File: config.mk
export PLATFORM = ihp-sg13g2
export DESIGN_NAME = bin_pixel_packer
export DESIGN_NICKNAME = d
export VERILOG_FILES = /design/src/rtl/bin_pixel_packer_pkg.sv /design/src/rtl/pack_shift8.sv /design/src/rtl/bin_pixel_packer.sv
export SDC_FILE = /design/constraint.sdc
export NUM_CORES = 1
export LEC_CHECK = 0
export BUFFER_PORTS_ARGS = -buffer_cell sg13g2_buf_1
export CORE_ASPECT_RATIO = 2
export CORE_UTILIZATION = 40
export CTS_CLUSTER_SIZE = 8
export DETAILED_ROUTE_END_ITERATION = 10
export HOLD_SLACK_MARGIN = 0.02
export PLACE_DENSITY_LB_ADDON = 0.1
export SETUP_SLACK_MARGIN = 0.5
export SLEW_MARGIN = 20
export SYNTH_ARGS = -nofsm -noshare
export SYNTH_HDL_FRONTEND = slang
export SYNTH_SLANG_ARGS = --single-unit
File: constraint.sdc
create_clock -name iCLK -period 2.1 [get_ports iCLK]
set_input_delay 0.105 -clock iCLK [delete_from_list [all_inputs] [get_ports iCLK]]
set_output_delay 0.105 -clock iCLK [all_outputs]
set_load 0.02 [all_outputs]
File: src/rtl/bin_pixel_packer_pkg.sv
// Purpose : shared states and widths for the binary pixel packer.
// Latency : n/a (declarations only).
// Backpressure : n/a.
package bin_pixel_packer_pkg;

    typedef enum logic [2:0] {
        IDLE,
        ARMED,
        ACTIVE,
        FLUSH,
        DONE
    } state_t;

    localparam int PIX_PER_BYTE = 8;
    localparam int PCNT_W       = 19;
    localparam int ADDR_W       = 16;
    localparam int ONES_W       = 20;

endpackage

File: src/rtl/pack_shift8.sv
// Purpose : 8-pixel accumulator with bit counter; presents a full or flushed byte.
// Latency : combinational byte out in the cycle the 8th pixel shifts or flush is asserted.
// Backpressure : none; the consumer must take byte/byte_valid in that same cycle.
//
// Ports: clk, rst (sync, active high); clear restarts the byte (may coincide
// with shift, the shifted pixel then becomes bit 0 of a fresh byte); shift
// accepts pixel; flush emits the partial byte left-aligned and zero padded.
// Outputs: packed_byte, byte_valid, partial (bit counter non-zero).
module pack_shift8
    import bin_pixel_packer_pkg::*;
(
    input  logic       clk,
    input  logic       rst,
    input  logic       clear,
    input  logic       shift,
    input  logic       flush,
    input  logic       pixel,
    output logic [7:0] packed_byte,
    output logic       byte_valid,
    output logic       partial
);

    logic [7:0] acc;
    logic [2:0] bcnt;
    logic [2:0] bcnt_eff;
    logic [7:0] shifted;
    logic [3:0] pad;

    // A clear in the same cycle as a shift starts the byte from scratch.
    assign bcnt_eff = clear ? 3'd0 : bcnt;
    assign shifted  = clear ? {7'd0, pixel} : {acc[6:0], pixel};
    assign pad      = 4'd8 - {1'b0, bcnt};
    assign partial  = (bcnt != 3'd0);

    always_comb begin
        packed_byte = shifted;
        byte_valid  = shift && (bcnt_eff == 3'(PIX_PER_BYTE - 1));
        if (flush) begin
            packed_byte = acc << pad;
            byte_valid  = partial;
        end
    end

    always_ff @(posedge clk) begin
        if (rst) begin
            acc  <= 8'd0;
            bcnt <= 3'd0;
        end else if (flush || (clear && !shift)) begin
            acc  <= 8'd0;
            bcnt <= 3'd0;
        end else if (shift) begin
            acc  <= shifted;
            bcnt <= bcnt_eff + 3'd1;   // wraps 7 -> 0 at each full byte
        end
    end

endmodule

File: src/rtl/bin_pixel_packer.sv
// Purpose : frame-aligned packing of 1-bit pixels into bytes for the SDRAM write FIFO.
// Latency : oWR one cycle after the 8th accepted pixel; flush write two cycles after iFVAL falls.
// Backpressure : none; the FIFO must accept every oWR strobe (at most 1 per 8 pixels).
//
// Ports: iCLK, iRST (sync, active high), iEN arms the next whole frame,
// iFVAL/iDVAL/iPIXEL pixel stream; oDATA {zeros, byte} with first pixel in
// bit 7, oWR strobe, oBYTE_ADDR byte index, oBUSY, oFRAME_DONE pulse,
// oOVF sticky overflow, oONES_CNT count of 1-pixels in the last frame.
// Optional feature: define BIN_PIXEL_PACKER_ONES_CNT_EN to build the ones
// counter; otherwise oONES_CNT is tied to zero.
module bin_pixel_packer
    import bin_pixel_packer_pkg::*;
#(
    parameter int H_ACTIVE = 640,
    parameter int V_ACTIVE = 480,
    parameter int DATA_W   = 16
) (
    input  logic              iCLK,
    input  logic              iRST,
    input  logic              iEN,
    input  logic              iFVAL,
    input  logic              iDVAL,
    input  logic              iPIXEL,
    output logic [DATA_W-1:0] oDATA,
    output logic              oWR,
    output logic [15:0]       oBYTE_ADDR,
    output logic              oBUSY,
    output logic              oFRAME_DONE,
    output logic              oOVF,
    output logic [19:0]       oONES_CNT
);

    localparam logic [PCNT_W-1:0] PCNT_MAX = PCNT_W'(H_ACTIVE * V_ACTIVE);

    state_t            state, state_nxt;
    logic [PCNT_W-1:0] pcnt;
    logic [ADDR_W-1:0] byte_idx;
    logic              start, in_frame, pix_full, accept, drop;
    logic [7:0]        packed_byte;
    logic              byte_valid, partial;

    // start is the ARMED->ACTIVE cycle; its pixel already belongs to the frame.
    assign start    = (state == ARMED) && iEN && iFVAL;
    assign in_frame = (state == ACTIVE) && iFVAL;
    assign pix_full = (pcnt == PCNT_MAX);
    assign accept   = iDVAL && (start || (in_frame && !pix_full));
    assign drop     = in_frame && iDVAL && pix_full;
    assign oBUSY    = (state == ARMED) || (state == ACTIVE) || (state == FLUSH);

    pack_shift8 u_shift (
        .clk         (iCLK),
        .rst         (iRST),
        .clear       (start),
        .shift       (accept),
        .flush       (state == FLUSH),
        .pixel       (iPIXEL),
        .packed_byte (packed_byte),
        .byte_valid  (byte_valid),
        .partial     (partial)
    );

    always_comb begin
        state_nxt = state;
        case (state)
            IDLE:   if (iEN && !iFVAL) state_nxt = ARMED;
            ARMED:  if (!iEN) state_nxt = IDLE;
                    else if (iFVAL) state_nxt = ACTIVE;
            ACTIVE: if (!iFVAL) state_nxt = partial ? FLUSH : DONE;
            FLUSH:  state_nxt = DONE;
            DONE:   state_nxt = IDLE;
            default: state_nxt = IDLE;
        endcase
    end

    always_ff @(posedge iCLK) begin
        if (iRST) begin
            state       <= IDLE;
            pcnt        <= '0;
            byte_idx    <= '0;
            oDATA       <= '0;
            oWR         <= 1'b0;
            oBYTE_ADDR  <= '0;
            oFRAME_DONE <= 1'b0;
            oOVF        <= 1'b0;
        end else begin
            state       <= state_nxt;
            oWR         <= byte_valid;
            oFRAME_DONE <= (state == DONE);

            // pcnt stops at PCNT_MAX because accept is blocked there.
            if (start)
                pcnt <= PCNT_W'(accept);
            else if (accept)
                pcnt <= pcnt + PCNT_W'(1);

            if (start)
                oOVF <= 1'b0;
            else if (drop)
                oOVF <= 1'b1;

            if (start)
                byte_idx <= '0;
            else if (byte_valid && (byte_idx != '1))
                byte_idx <= byte_idx + ADDR_W'(1);

            if (byte_valid) begin
                oDATA      <= DATA_W'(packed_byte);
                oBYTE_ADDR <= byte_idx;
            end
        end
    end

`ifdef BIN_PIXEL_PACKER_ONES_CNT_EN
    logic [ONES_W-1:0] ones_cnt;

    always_ff @(posedge iCLK) begin
        if (iRST) begin
            ones_cnt  <= '0;
            oONES_CNT <= '0;
        end else begin
            if (start)
                ones_cnt <= ONES_W'(accept && iPIXEL);
            else if (accept && iPIXEL)
                ones_cnt <= ones_cnt + ONES_W'(1);
            if (state == DONE)
                oONES_CNT <= ones_cnt;
        end
    end
`else
    assign oONES_CNT = '0;
`endif

endmodule

==> results of run 1 <==
-- power groups by stage --
stage               Combinational [W]  Sequential [W]  Clock (W)
floorplan                   0.0000693         0.00195          0
finish                      0.0000802         0.00194    0.00163
detailed placement          0.0000747         0.00196          0
CTS                         0.0000762         0.00194    0.00166
global placement            0.0000745         0.00196          0
global route                0.0000909         0.00194    0.00173
-- sequential cells by signal (all words and copies together), names as in the netlist --
register / cells
oFRAME_DONE: 1
state: 3
pcnt: 19
oOVF: 1
oDATA: 8
oBYTE_ADDR: 16
byte_idx: 16
u_shift.bcnt: 3
oWR: 1
u_shift.acc: 7
-- timing repair --
item	4_1_cts	5_1_grt
hold endpoints to repair	1	0
gates resized for setup	2	6
endpoints found under the setup margin	44	49
pin swaps	3	4
hold buffers	1	0
setup buffers	4	3
-- kinds of logic after synthesis --
| family | Yosys count | share of synthesized area |
|---|---|---|
| simple gates | 210 | 0.249 |
| buf+inv | 81 | 0.0857 |
| compound gates | 77 | 0.101 |
| flops | 75 | 0.490 |
| xor+xnor | 20 | 0.0387 |
| mux | 12 | 0.0344 |
| other cells | 2 | 0.00194 |
-- final cells by class --
cell class | count | area [µm²] | area share
Clock inverter | 5 | 27.2 | 0.00301
Clock buffer | 17 | 749 | 0.0827
Timing Repair Buffer | 74 | 581 | 0.0641
Inverter | 17 | 92.5 | 0.0102
Tie cell | 103 | 748 | 0.0825
Sequential cell | 75 | 3670 | 0.406
Multi-Input combinational cell | 319 | 3180 | 0.352
-- critical path: stages (launching register included) --
cell	delay, ps
dfrbpq_1	220
nor4_2	190
nand4_1	120
buf_2	120
o21ai_1	90
buf_2	130
buf_2	120
a22oi_1	90
buf_4	110
buf_1	80
a21oi_1	70
nand2b_1	70
-- placed cells by master (no fill, tap or decap), drive strengths merged, types with 11 or more instances in the layout --
cell type and count:
buf 90, dfrbpq 75, tiehi 75, nor2 54
nand2 53, a21oi 42, tielo 28, inv 22
nor3 21, xnor2 20, nand3 19, o21ai 17
a22oi 11
-- per-stage QoR --
step | util | power (W)
after floorplan | - | 0.00202
after global placement | 0.448 | 0.00203
after detailed placement | 0.448 | 0.00203
after CTS | 0.494 | 0.00368
after global routing | 0.497 | 0.00375
final | 0.497 | 0.00365
-- worst max path at each step --
stage | startpoint | to | slack, ps | cells past startpoint
floorplan | pcnt[9] | byte_idx[2] | 790 | 8
global placement | pcnt[1] | byte_idx[2] | 380 | 7
detailed placement | pcnt[1] | byte_idx[2] | 330 | 7
CTS | pcnt[1] | oBYTE_ADDR[4] | 510 | 9
global route | state[1] | byte_idx[7] | 490 | 9
finish | pcnt[1] | byte_idx[1] | 580 | 11
-- routing by layer --
metal / vias to the layer above / global-route usage / share of wire
Metal5: - / 0 / 0
Metal4: 0 / 0.00110 / 0.037
Metal3: 73 / 0.0825 / 0.37
Metal2: 1486 / 0.196 / 0.59
Metal1: 1807 / - / -
==> results_dict.tcl, run 1 <==
set metrics [dict create \
    viasPerCell 5.52 \
    clock_tree.root_cell "buf_8" \
    synth-seq-cells 75 \
    yosysSeqAreaShare 0.490 \
    r2r_end "byte_idx[1]" \
    grt-ovfl-total 0 \
    globalplace.congestion 0.532 \
    slew_viol_final 0 \
    num-fill-cells 1075 \
    synthesis.area_um2 7500 \
    critPathKind "register to register" \
    rows 50 \
    place_inst 580 \
    antenna_found_initial 0 \
    routed_wl_um 13800 \
    status "finished with violations" \
    tritoncts "done" \
    period_share 0.724 \
    final_area_um2 9060 \
    start_util 0.411 \
    min_from "iFVAL" \
    cp-start-kind "register" \
    first_global_vias 3293 \
    violations "fanout limit" \
    drive_gt1_frac 0.0623 \
    ctsHtreeMaxLevel 4 \
    ys.flop_type "dfrbpq_1" \
    whs_ps 37.0 \
    route.vias.total 3366 \
    final_cells 610 \
    dp_slack_ps 327 \
    areaGrowthSynthToFinish_pct 20.8 \
    syn-instance-count 477 \
    maxCapViolCount 0 \
    intPower_w 0.00310 \
    whs_path_depth 2 \
    reg2reg_depth 11 \
    avgSynthCellArea_um2 15.7 \
    die_h_um 229 \
    powerDensity_nw_per_um2 403 \
    hold_end "state[0]" \
    grt_pass1_wl_um 21700 \
    rrSetupSlack_ps 580 \
    dpl_cell_area_um2 8170 \
    worst_r2r_startpoint "pcnt[1]" \
    numPortBuffers 33 \
    hpwl_um 10700 \
    drc 0 \
    skew_ps 19.2 \
    yosys_warnings 1 \
    max-vdd-ir-drop_uv 3470 \
    yosysMostFrequentCell "dfrbpq_1" \
    finalSetupViolCount 0 \
    clk_path_buf_depth 2 \
    drv_fanout 1 \
    cellLeakagePower_nw 610 \
    relSlewSlack 0.841 \
    clk_pin_slew_ps 30 \
    fin_setup_tns_ps 0 \
    dr.first_iter.drc_count 254 \
    ys_top_cells_by_count "75 x dfrbpq_1, 54 x nor2_1, 53 x nand2_1" \
    die_w_um 132 \
    synth.top_cell.area_share 0.490 \
    dieArea_um2 30100 \
    antennaDiodeCount 0 \
    tapCellCount 0 \
    swShare 0.152 \
    arrival_ps 1710 \
    numCtsBuffers 17 \
    p_sw_w 0.000554 \
    synth_area_leaders "dfrbpq_1 49%, nor2_1 5.2%, nand2_1 5.1%" \
    core_area_um2 18200 \
    io_pins 62 \
    p_seq_frac 0.531 \
    postRouteAntennaNets 0 \
    fmax_mhz 658 \
    rsz0062_at_grt "no" \
    required_ps 2290 \
    cp-end-kind "register" \
    post_drt_wl_per_cell_um 22.7 \
    crit_path_max_fanout 6 \
    clk_latency_ps 300 \
    dr_wl_metal3_um 5160 \
    dr.pass1.iters 4 \
    cts_sinks 75 \
    synth_cell_types 36 \
    yosysTopAreaCell "dfrbpq_1" \
    hold_violations 0 \
    power_frac_comb 0.022 \
    grt_start_max_net_pins 17 \
    worst_slew_pin_slew_ps 399 \
    worstHoldPathType "input pin to register" \
    setup_slack_ps 580 \
    power.share.clock 0.447 \
    nNetsFinal 613 \
    wl_metal2_um 8160 \
    post-route-min-period_ps 1520 \
    grtUsageTotal 0.0661 \
    route.metal4.wl_um 511 \
]
Note: power is estimated with default switching activity, not from simulation.
==> run 2: changes to the inputs <==
Clock period 2.1 ns to 1.5 ns, I/O delays scaled along.
==> run 2 against run 1 <==
Die area did not move; cell area rose by 15%; clock skew rose by 12 ps; the flow still finishes with violations (fanout limit); sequential share of layout area fell by 5.1 points; fmax rose by 8.8%; clock power rose by 45%; wire length rose by 10%; global-route usage rose by 0.51 points; flip-flop and latch count did not move; critical path type unchanged.
==> results_dict.tcl, run 2 (same netlist as run 1, synthesis figures left out) <==
set metrics [dict create \
    final_common_cell "buf_1" \
    final_cells 669 \
    cp-start-kind "register" \
    clk_pin_slew_ps 30 \
    globalplace.congestion 0.519 \
    max-vdd-ir-drop_uv 3640 \
    top_regs "pcnt (19), byte_idx (16), oBYTE_ADDR (16)" \
    cellLeakagePower_nw 551 \
    multiInputGateArea_um2 3550 \
    arrival_ps 1590 \
    grt-ovfl-total 0 \
    cp-end-kind "register" \
    viasPerCell 5.35 \
    finalSetupViolCount 0 \
    post-route-min-period_ps 1400 \
    drive_gt1_frac 0.223 \
    required_ps 1690 \
    hpwl_um 11100 \
    numCtsBuffers 17 \
    nNetsFinal 665 \
    tritoncts "done" \
    worstSetupStartpoint "pcnt[4]" \
    ctsHtreeMaxLevel 4 \
    tapCellCount 0 \
    drc 0 \
    status "finished with violations" \
    numPortBuffers 33 \
    clock_tree.root_cell "buf_8" \
    dieArea_um2 30100 \
    path_buf_inv 4 \
    core_area_um2 18200 \
    worst_slew_pin_slew_ps 351 \
    clk_latency_ps 310 \
    die_h_um 229 \
    io_pins 62 \
    cp_common_cell "buf_2" \
    place_inst 604 \
    first_global_vias 3573 \
    die_w_um 132 \
    clk_path_buf_depth 2 \
    slew_viol_final 0 \
    grt_start_max_net_pins 17 \
    cpPeakStageDelay_ps 190 \
    postRouteAntennaNets 0 \
    cp_slowest_cell "dfrbpq_2" \
    areaGrowthSynthToFinish_pct 38.6 \
    critPathKind "register to register" \
    top_register "pcnt" \
    routed_wl_um 15200 \
    fmax_mhz 716 \
    dpl_cell_area_um2 8510 \
    relSlewSlack 0.860 \
    dr.pass1.iters 4 \
    crit_path_max_fanout 5 \
    route.vias.total 3576 \
    start_util 0.411 \
    critical-path-top-delay-family "buffers and inverters" \
    rsz0062_at_grt "yes" \
    skew_ps 30.8 \
    final_cell_mix "82 x buf_1, 75 x tiehi, 68 x dfrbpq_1" \
    min_from "iPIXEL" \
    drv_fanout 1 \
    cts_sinks 75 \
    rows 50 \
    powerDensity_nw_per_um2 501 \
    violations "fanout limit" \
    antennaDiodeCount 0 \
    worst_r2r_startpoint "pcnt[4]" \
    period_share 0.931 \
    regArea_um2 3690 \
    worstHoldPathType "input pin to register" \
    grt_pass1_wl_um 23600 \
    hold_violations 0 \
    grtUsageTotal 0.0713 \
    antenna_found_initial 0 \
    cp_cell_sequence "nor4_2 > nand4_1 > buf_2 > o21ai_1 > buf_2 > buf_1 > a22oi_1 > buf_2 > xnor2_1 > nor2_1" \
    maxCapViolCount 0 \
    largest_reg_flops 19 \
    num-fill-cells 1006 \
    final_area_um2 10400 \
    dr.first_iter.drc_count 182 \
    post_drt_wl_per_cell_um 22.8 \
]
==> run 2: worst paths after layout <==
check / to / slack (ps) / cells past startpoint
worst max-delay path: byte_idx[0] / 100 / 10
worst min-delay path: oDATA[0] / 50 / 4
worst max register to register: byte_idx[0] / 100 / 10
worst min register to register: oOVF / 290 / 2
==> run 2: tightest hold or removal path: cells and delay by family <==
family / cells / cell delay, ps
compound gates: 1 / 60
buf+inv: 1 / 70
simple gates: 2 / 100
==> run 2: layout make-up <==
type / instances / area share
Clock buffer: 24 / 0.0770
Clock inverter: 5 / 0.00262
Inverter: 17 / 0.00891
Multi-Input combinational cell: 319 / 0.341
Sequential cell: 75 / 0.355
Tie cell: 103 / 0.0719
Timing Repair Buffer: 126 / 0.143
==> run 2: what timing repair did <==
| item | in CTS | in global routing |
|---|---|---|
| pin swaps | 23 | 31 |
| hold endpoints to repair | 3 | 1 |
| hold buffers | 4 | 1 |
| gates resized for setup | 65 | 53 |
| endpoints found under the setup margin | 71 | 72 |
| gates cloned | 0 | 0 |
| setup buffers | 21 | 10 |
==> run 2: stage by stage <==
stage	power, W	setup WS, ps	hold slack (ps)	TNS (ps)	util
6_report	0.00521	103	52.9	0	0.570
5_1_grt	0.00538	-27.9	57.5	-241	0.570
4_1_cts	0.00524	118	20.7	0	0.548
3_5_place_dp	0.00284	-68.4	285	-992	0.467
3_3_place_gp	0.00284	-11.2	282	-17.5	0.467
2_1_floorplan	0.00285	235	136	0	-
==> run 2: report_power, final <==
part | switching (W) | internal, W
sequential | 0.00000230 | 0.00271
clock | 0.000705 | 0.00166
combinational | 0.0000995 | 0.0000285
total | 0.000807 | 0.00440
==> run 2: per-layer routing <==
| layer | GRT usage | wire [µm] |
|---|---|---|
| Metal5 | 0 | 0 |
| Metal3 | 0.0867 | 5420 |
| Metal2 | 0.213 | 9120 |
| Metal4 | 0.00251 | 714 |
==> run 3: changes to the inputs <==
Settings changed: RECOVER_POWER from default to 25.
==> run 3 against run 2 <==
The run still ends with fanout limit unresolved; combinational power barely moved; core utilization is essentially flat; via count fell by 0.11%; first-iteration DRC count stayed put; critical path type unchanged; critical endpoint unchanged.
==> results_dict.tcl, run 3 (same netlist as run 1, synthesis figures left out) <==
set metrics [dict create \
    hold_violations 0 \
    reg2reg_depth 10 \
    numPortBuffers 33 \
    violations "fanout limit" \
    drc 0 \
    nNetsFinal 665 \
    clk_path_buf_depth 2 \
    final_cell_mix "82 x buf_1, 75 x tiehi, 69 x dfrbpq_1" \
    first_global_vias 3573 \
    tapCellCount 0 \
    crit_path_max_fanout 5 \
    r2r_end "byte_idx[0]" \
    dr.first_iter.drc_count 182 \
    numCtsBuffers 17 \
    required_ps 1690 \
    top_regs "pcnt (19), byte_idx (16), oBYTE_ADDR (16)" \
    arrival_ps 1590 \
    period_share 0.930 \
    drv_fanout 1 \
    worst_r2r_startpoint "pcnt[4]" \
    grt-ovfl-total 0 \
    cp-start-kind "register" \
    globalplace.congestion 0.519 \
    rsz0062_at_grt "yes" \
    grt_start_max_net_pins 17 \
    postRouteAntennaNets 0 \
    core_area_um2 18200 \
    rrSetupSlack_ps 110 \
    die_h_um 229 \
    fin_setup_tns_ps 0 \
    antenna_found_initial 0 \
    final_common_cell "buf_1" \
    largest_reg_flops 19 \
    tritoncts "done" \
    grt_pass1_wl_um 23600 \
    hpwl_um 11100 \
    skew_ps 30.8 \
    cellLeakagePower_nw 551 \
    clk_pin_slew_ps 30 \
    clk_latency_ps 310 \
    grtUsageTotal 0.0713 \
    drive_gt1_frac 0.221 \
    clock_tree.root_cell "buf_8" \
    whs_path_depth 4 \
    total_power_w 0.00521 \
    io_pins 62 \
    cp-end-kind "register" \
    dr.pass1.iters 4 \
    start_util 0.411 \
    min_from "iPIXEL" \
    maxCapViolCount 0 \
    rows 50 \
    worstHoldPathType "input pin to register" \
    status "finished with violations" \
    critPathKind "register to register" \
    die_w_um 132 \
    powerDensity_nw_per_um2 501 \
    top_register "pcnt" \
    areaGrowthSynthToFinish_pct 38.6 \
    post_drt_wl_per_cell_um 22.8 \
    cts_sinks 75 \
    finish.utilization 0.570 \
    fmax_mhz 717 \
    viasPerCell 5.34 \
    worst_slew_pin_slew_ps 351 \
    routed_wl_um 15300 \
    max-vdd-ir-drop_uv 3640 \
    post-route-min-period_ps 1390 \
    ctsHtreeMaxLevel 4 \
    dieArea_um2 30100 \
    antennaDiodeCount 0 \
    hold_end "oDATA[0]" \
    route.vias.total 3572 \
    finalSetupViolCount 0 \
    slew_viol_final 0 \
    relSlewSlack 0.860 \
]
==> run 3: changes by cell type in the layout (fill, tap and decap cells not counted) <==
cell      before  now
dfrbpq_1      68   69
dfrbpq_2       7    6
==> run 3: how the worst max path moves through the flow <==
stage / depth (start not counted) / startpoint / slack (ps) / endpoint
after floorplan: 10 / pcnt[4] / 230 / oBYTE_ADDR[0]
after global placement: 9 / pcnt[2] / -10 / oDATA[3]
after detailed placement: 9 / pcnt[2] / -70 / oDATA[2]
after CTS: 9 / pcnt[4] / 120 / oBYTE_ADDR[9]
after global routing: 9 / pcnt[4] / -30 / pcnt[2]
final: 10 / pcnt[4] / 110 / byte_idx[0]
==> run 3: routing by layer <==
layer,up-vias,GRT usage,wire length (µm)
Metal5,-,0,0
Metal4,0,0.00251,735
Metal3,90,0.0867,5420
Metal2,1555,0.213,9100
Metal1,1927,-,-
==> run 3: power breakdown <==
part           total [W]  switching [W]  internal (W)
clock            0.00237       0.000707       0.00166
combinational   0.000128      0.0000994     0.0000284
sequential       0.00271     0.00000229       0.00271
total            0.00521       0.000809       0.00440
==> run 3: worst max-delay path, stage by stage, from the launching register on <==
cell      delay [ps]
dfrbpq_2         190
nor4_2           150
nand4_1          110
buf_2            110
o21ai_1           80
buf_2            120
buf_1             80
a22oi_1          120
buf_2            150
xnor2_1          100
nor2_1            50
==> run 3: final cells by class <==
class                   count  area (µm²)
flip-flops and latches     75        3690
clock inverters             5        27.2
clock buffers              24         800
inverters                  17        92.5
repair buffers            126        1490
fillers                  1007        7850
multi-input cells         319        3550
tie cells                 103         748
==> run 3: through the flow <==
stage                     instances  hold WS [ps]  worst slack (ps)  cell area, µm²
after detailed placement        604           285             -68.4            8510
after global placement          604           282             -11.2            8510
after global routing            669          58.7             -27.9           10400
after floorplan                 578           136               235            8570
after CTS                       658          20.7               118            9990
final                           669          52.9               105           10400
==> run 3: timing repair <==
action / CTS / global route
pin swaps: 23 / 31
cloned: 0 / 0
gates resized for setup: 65 / 53
hold endpoints to repair: 3 / 1
hold buffers: 4 / 1
endpoints found under the setup margin: 71 / 72
setup buffers: 21 / 10
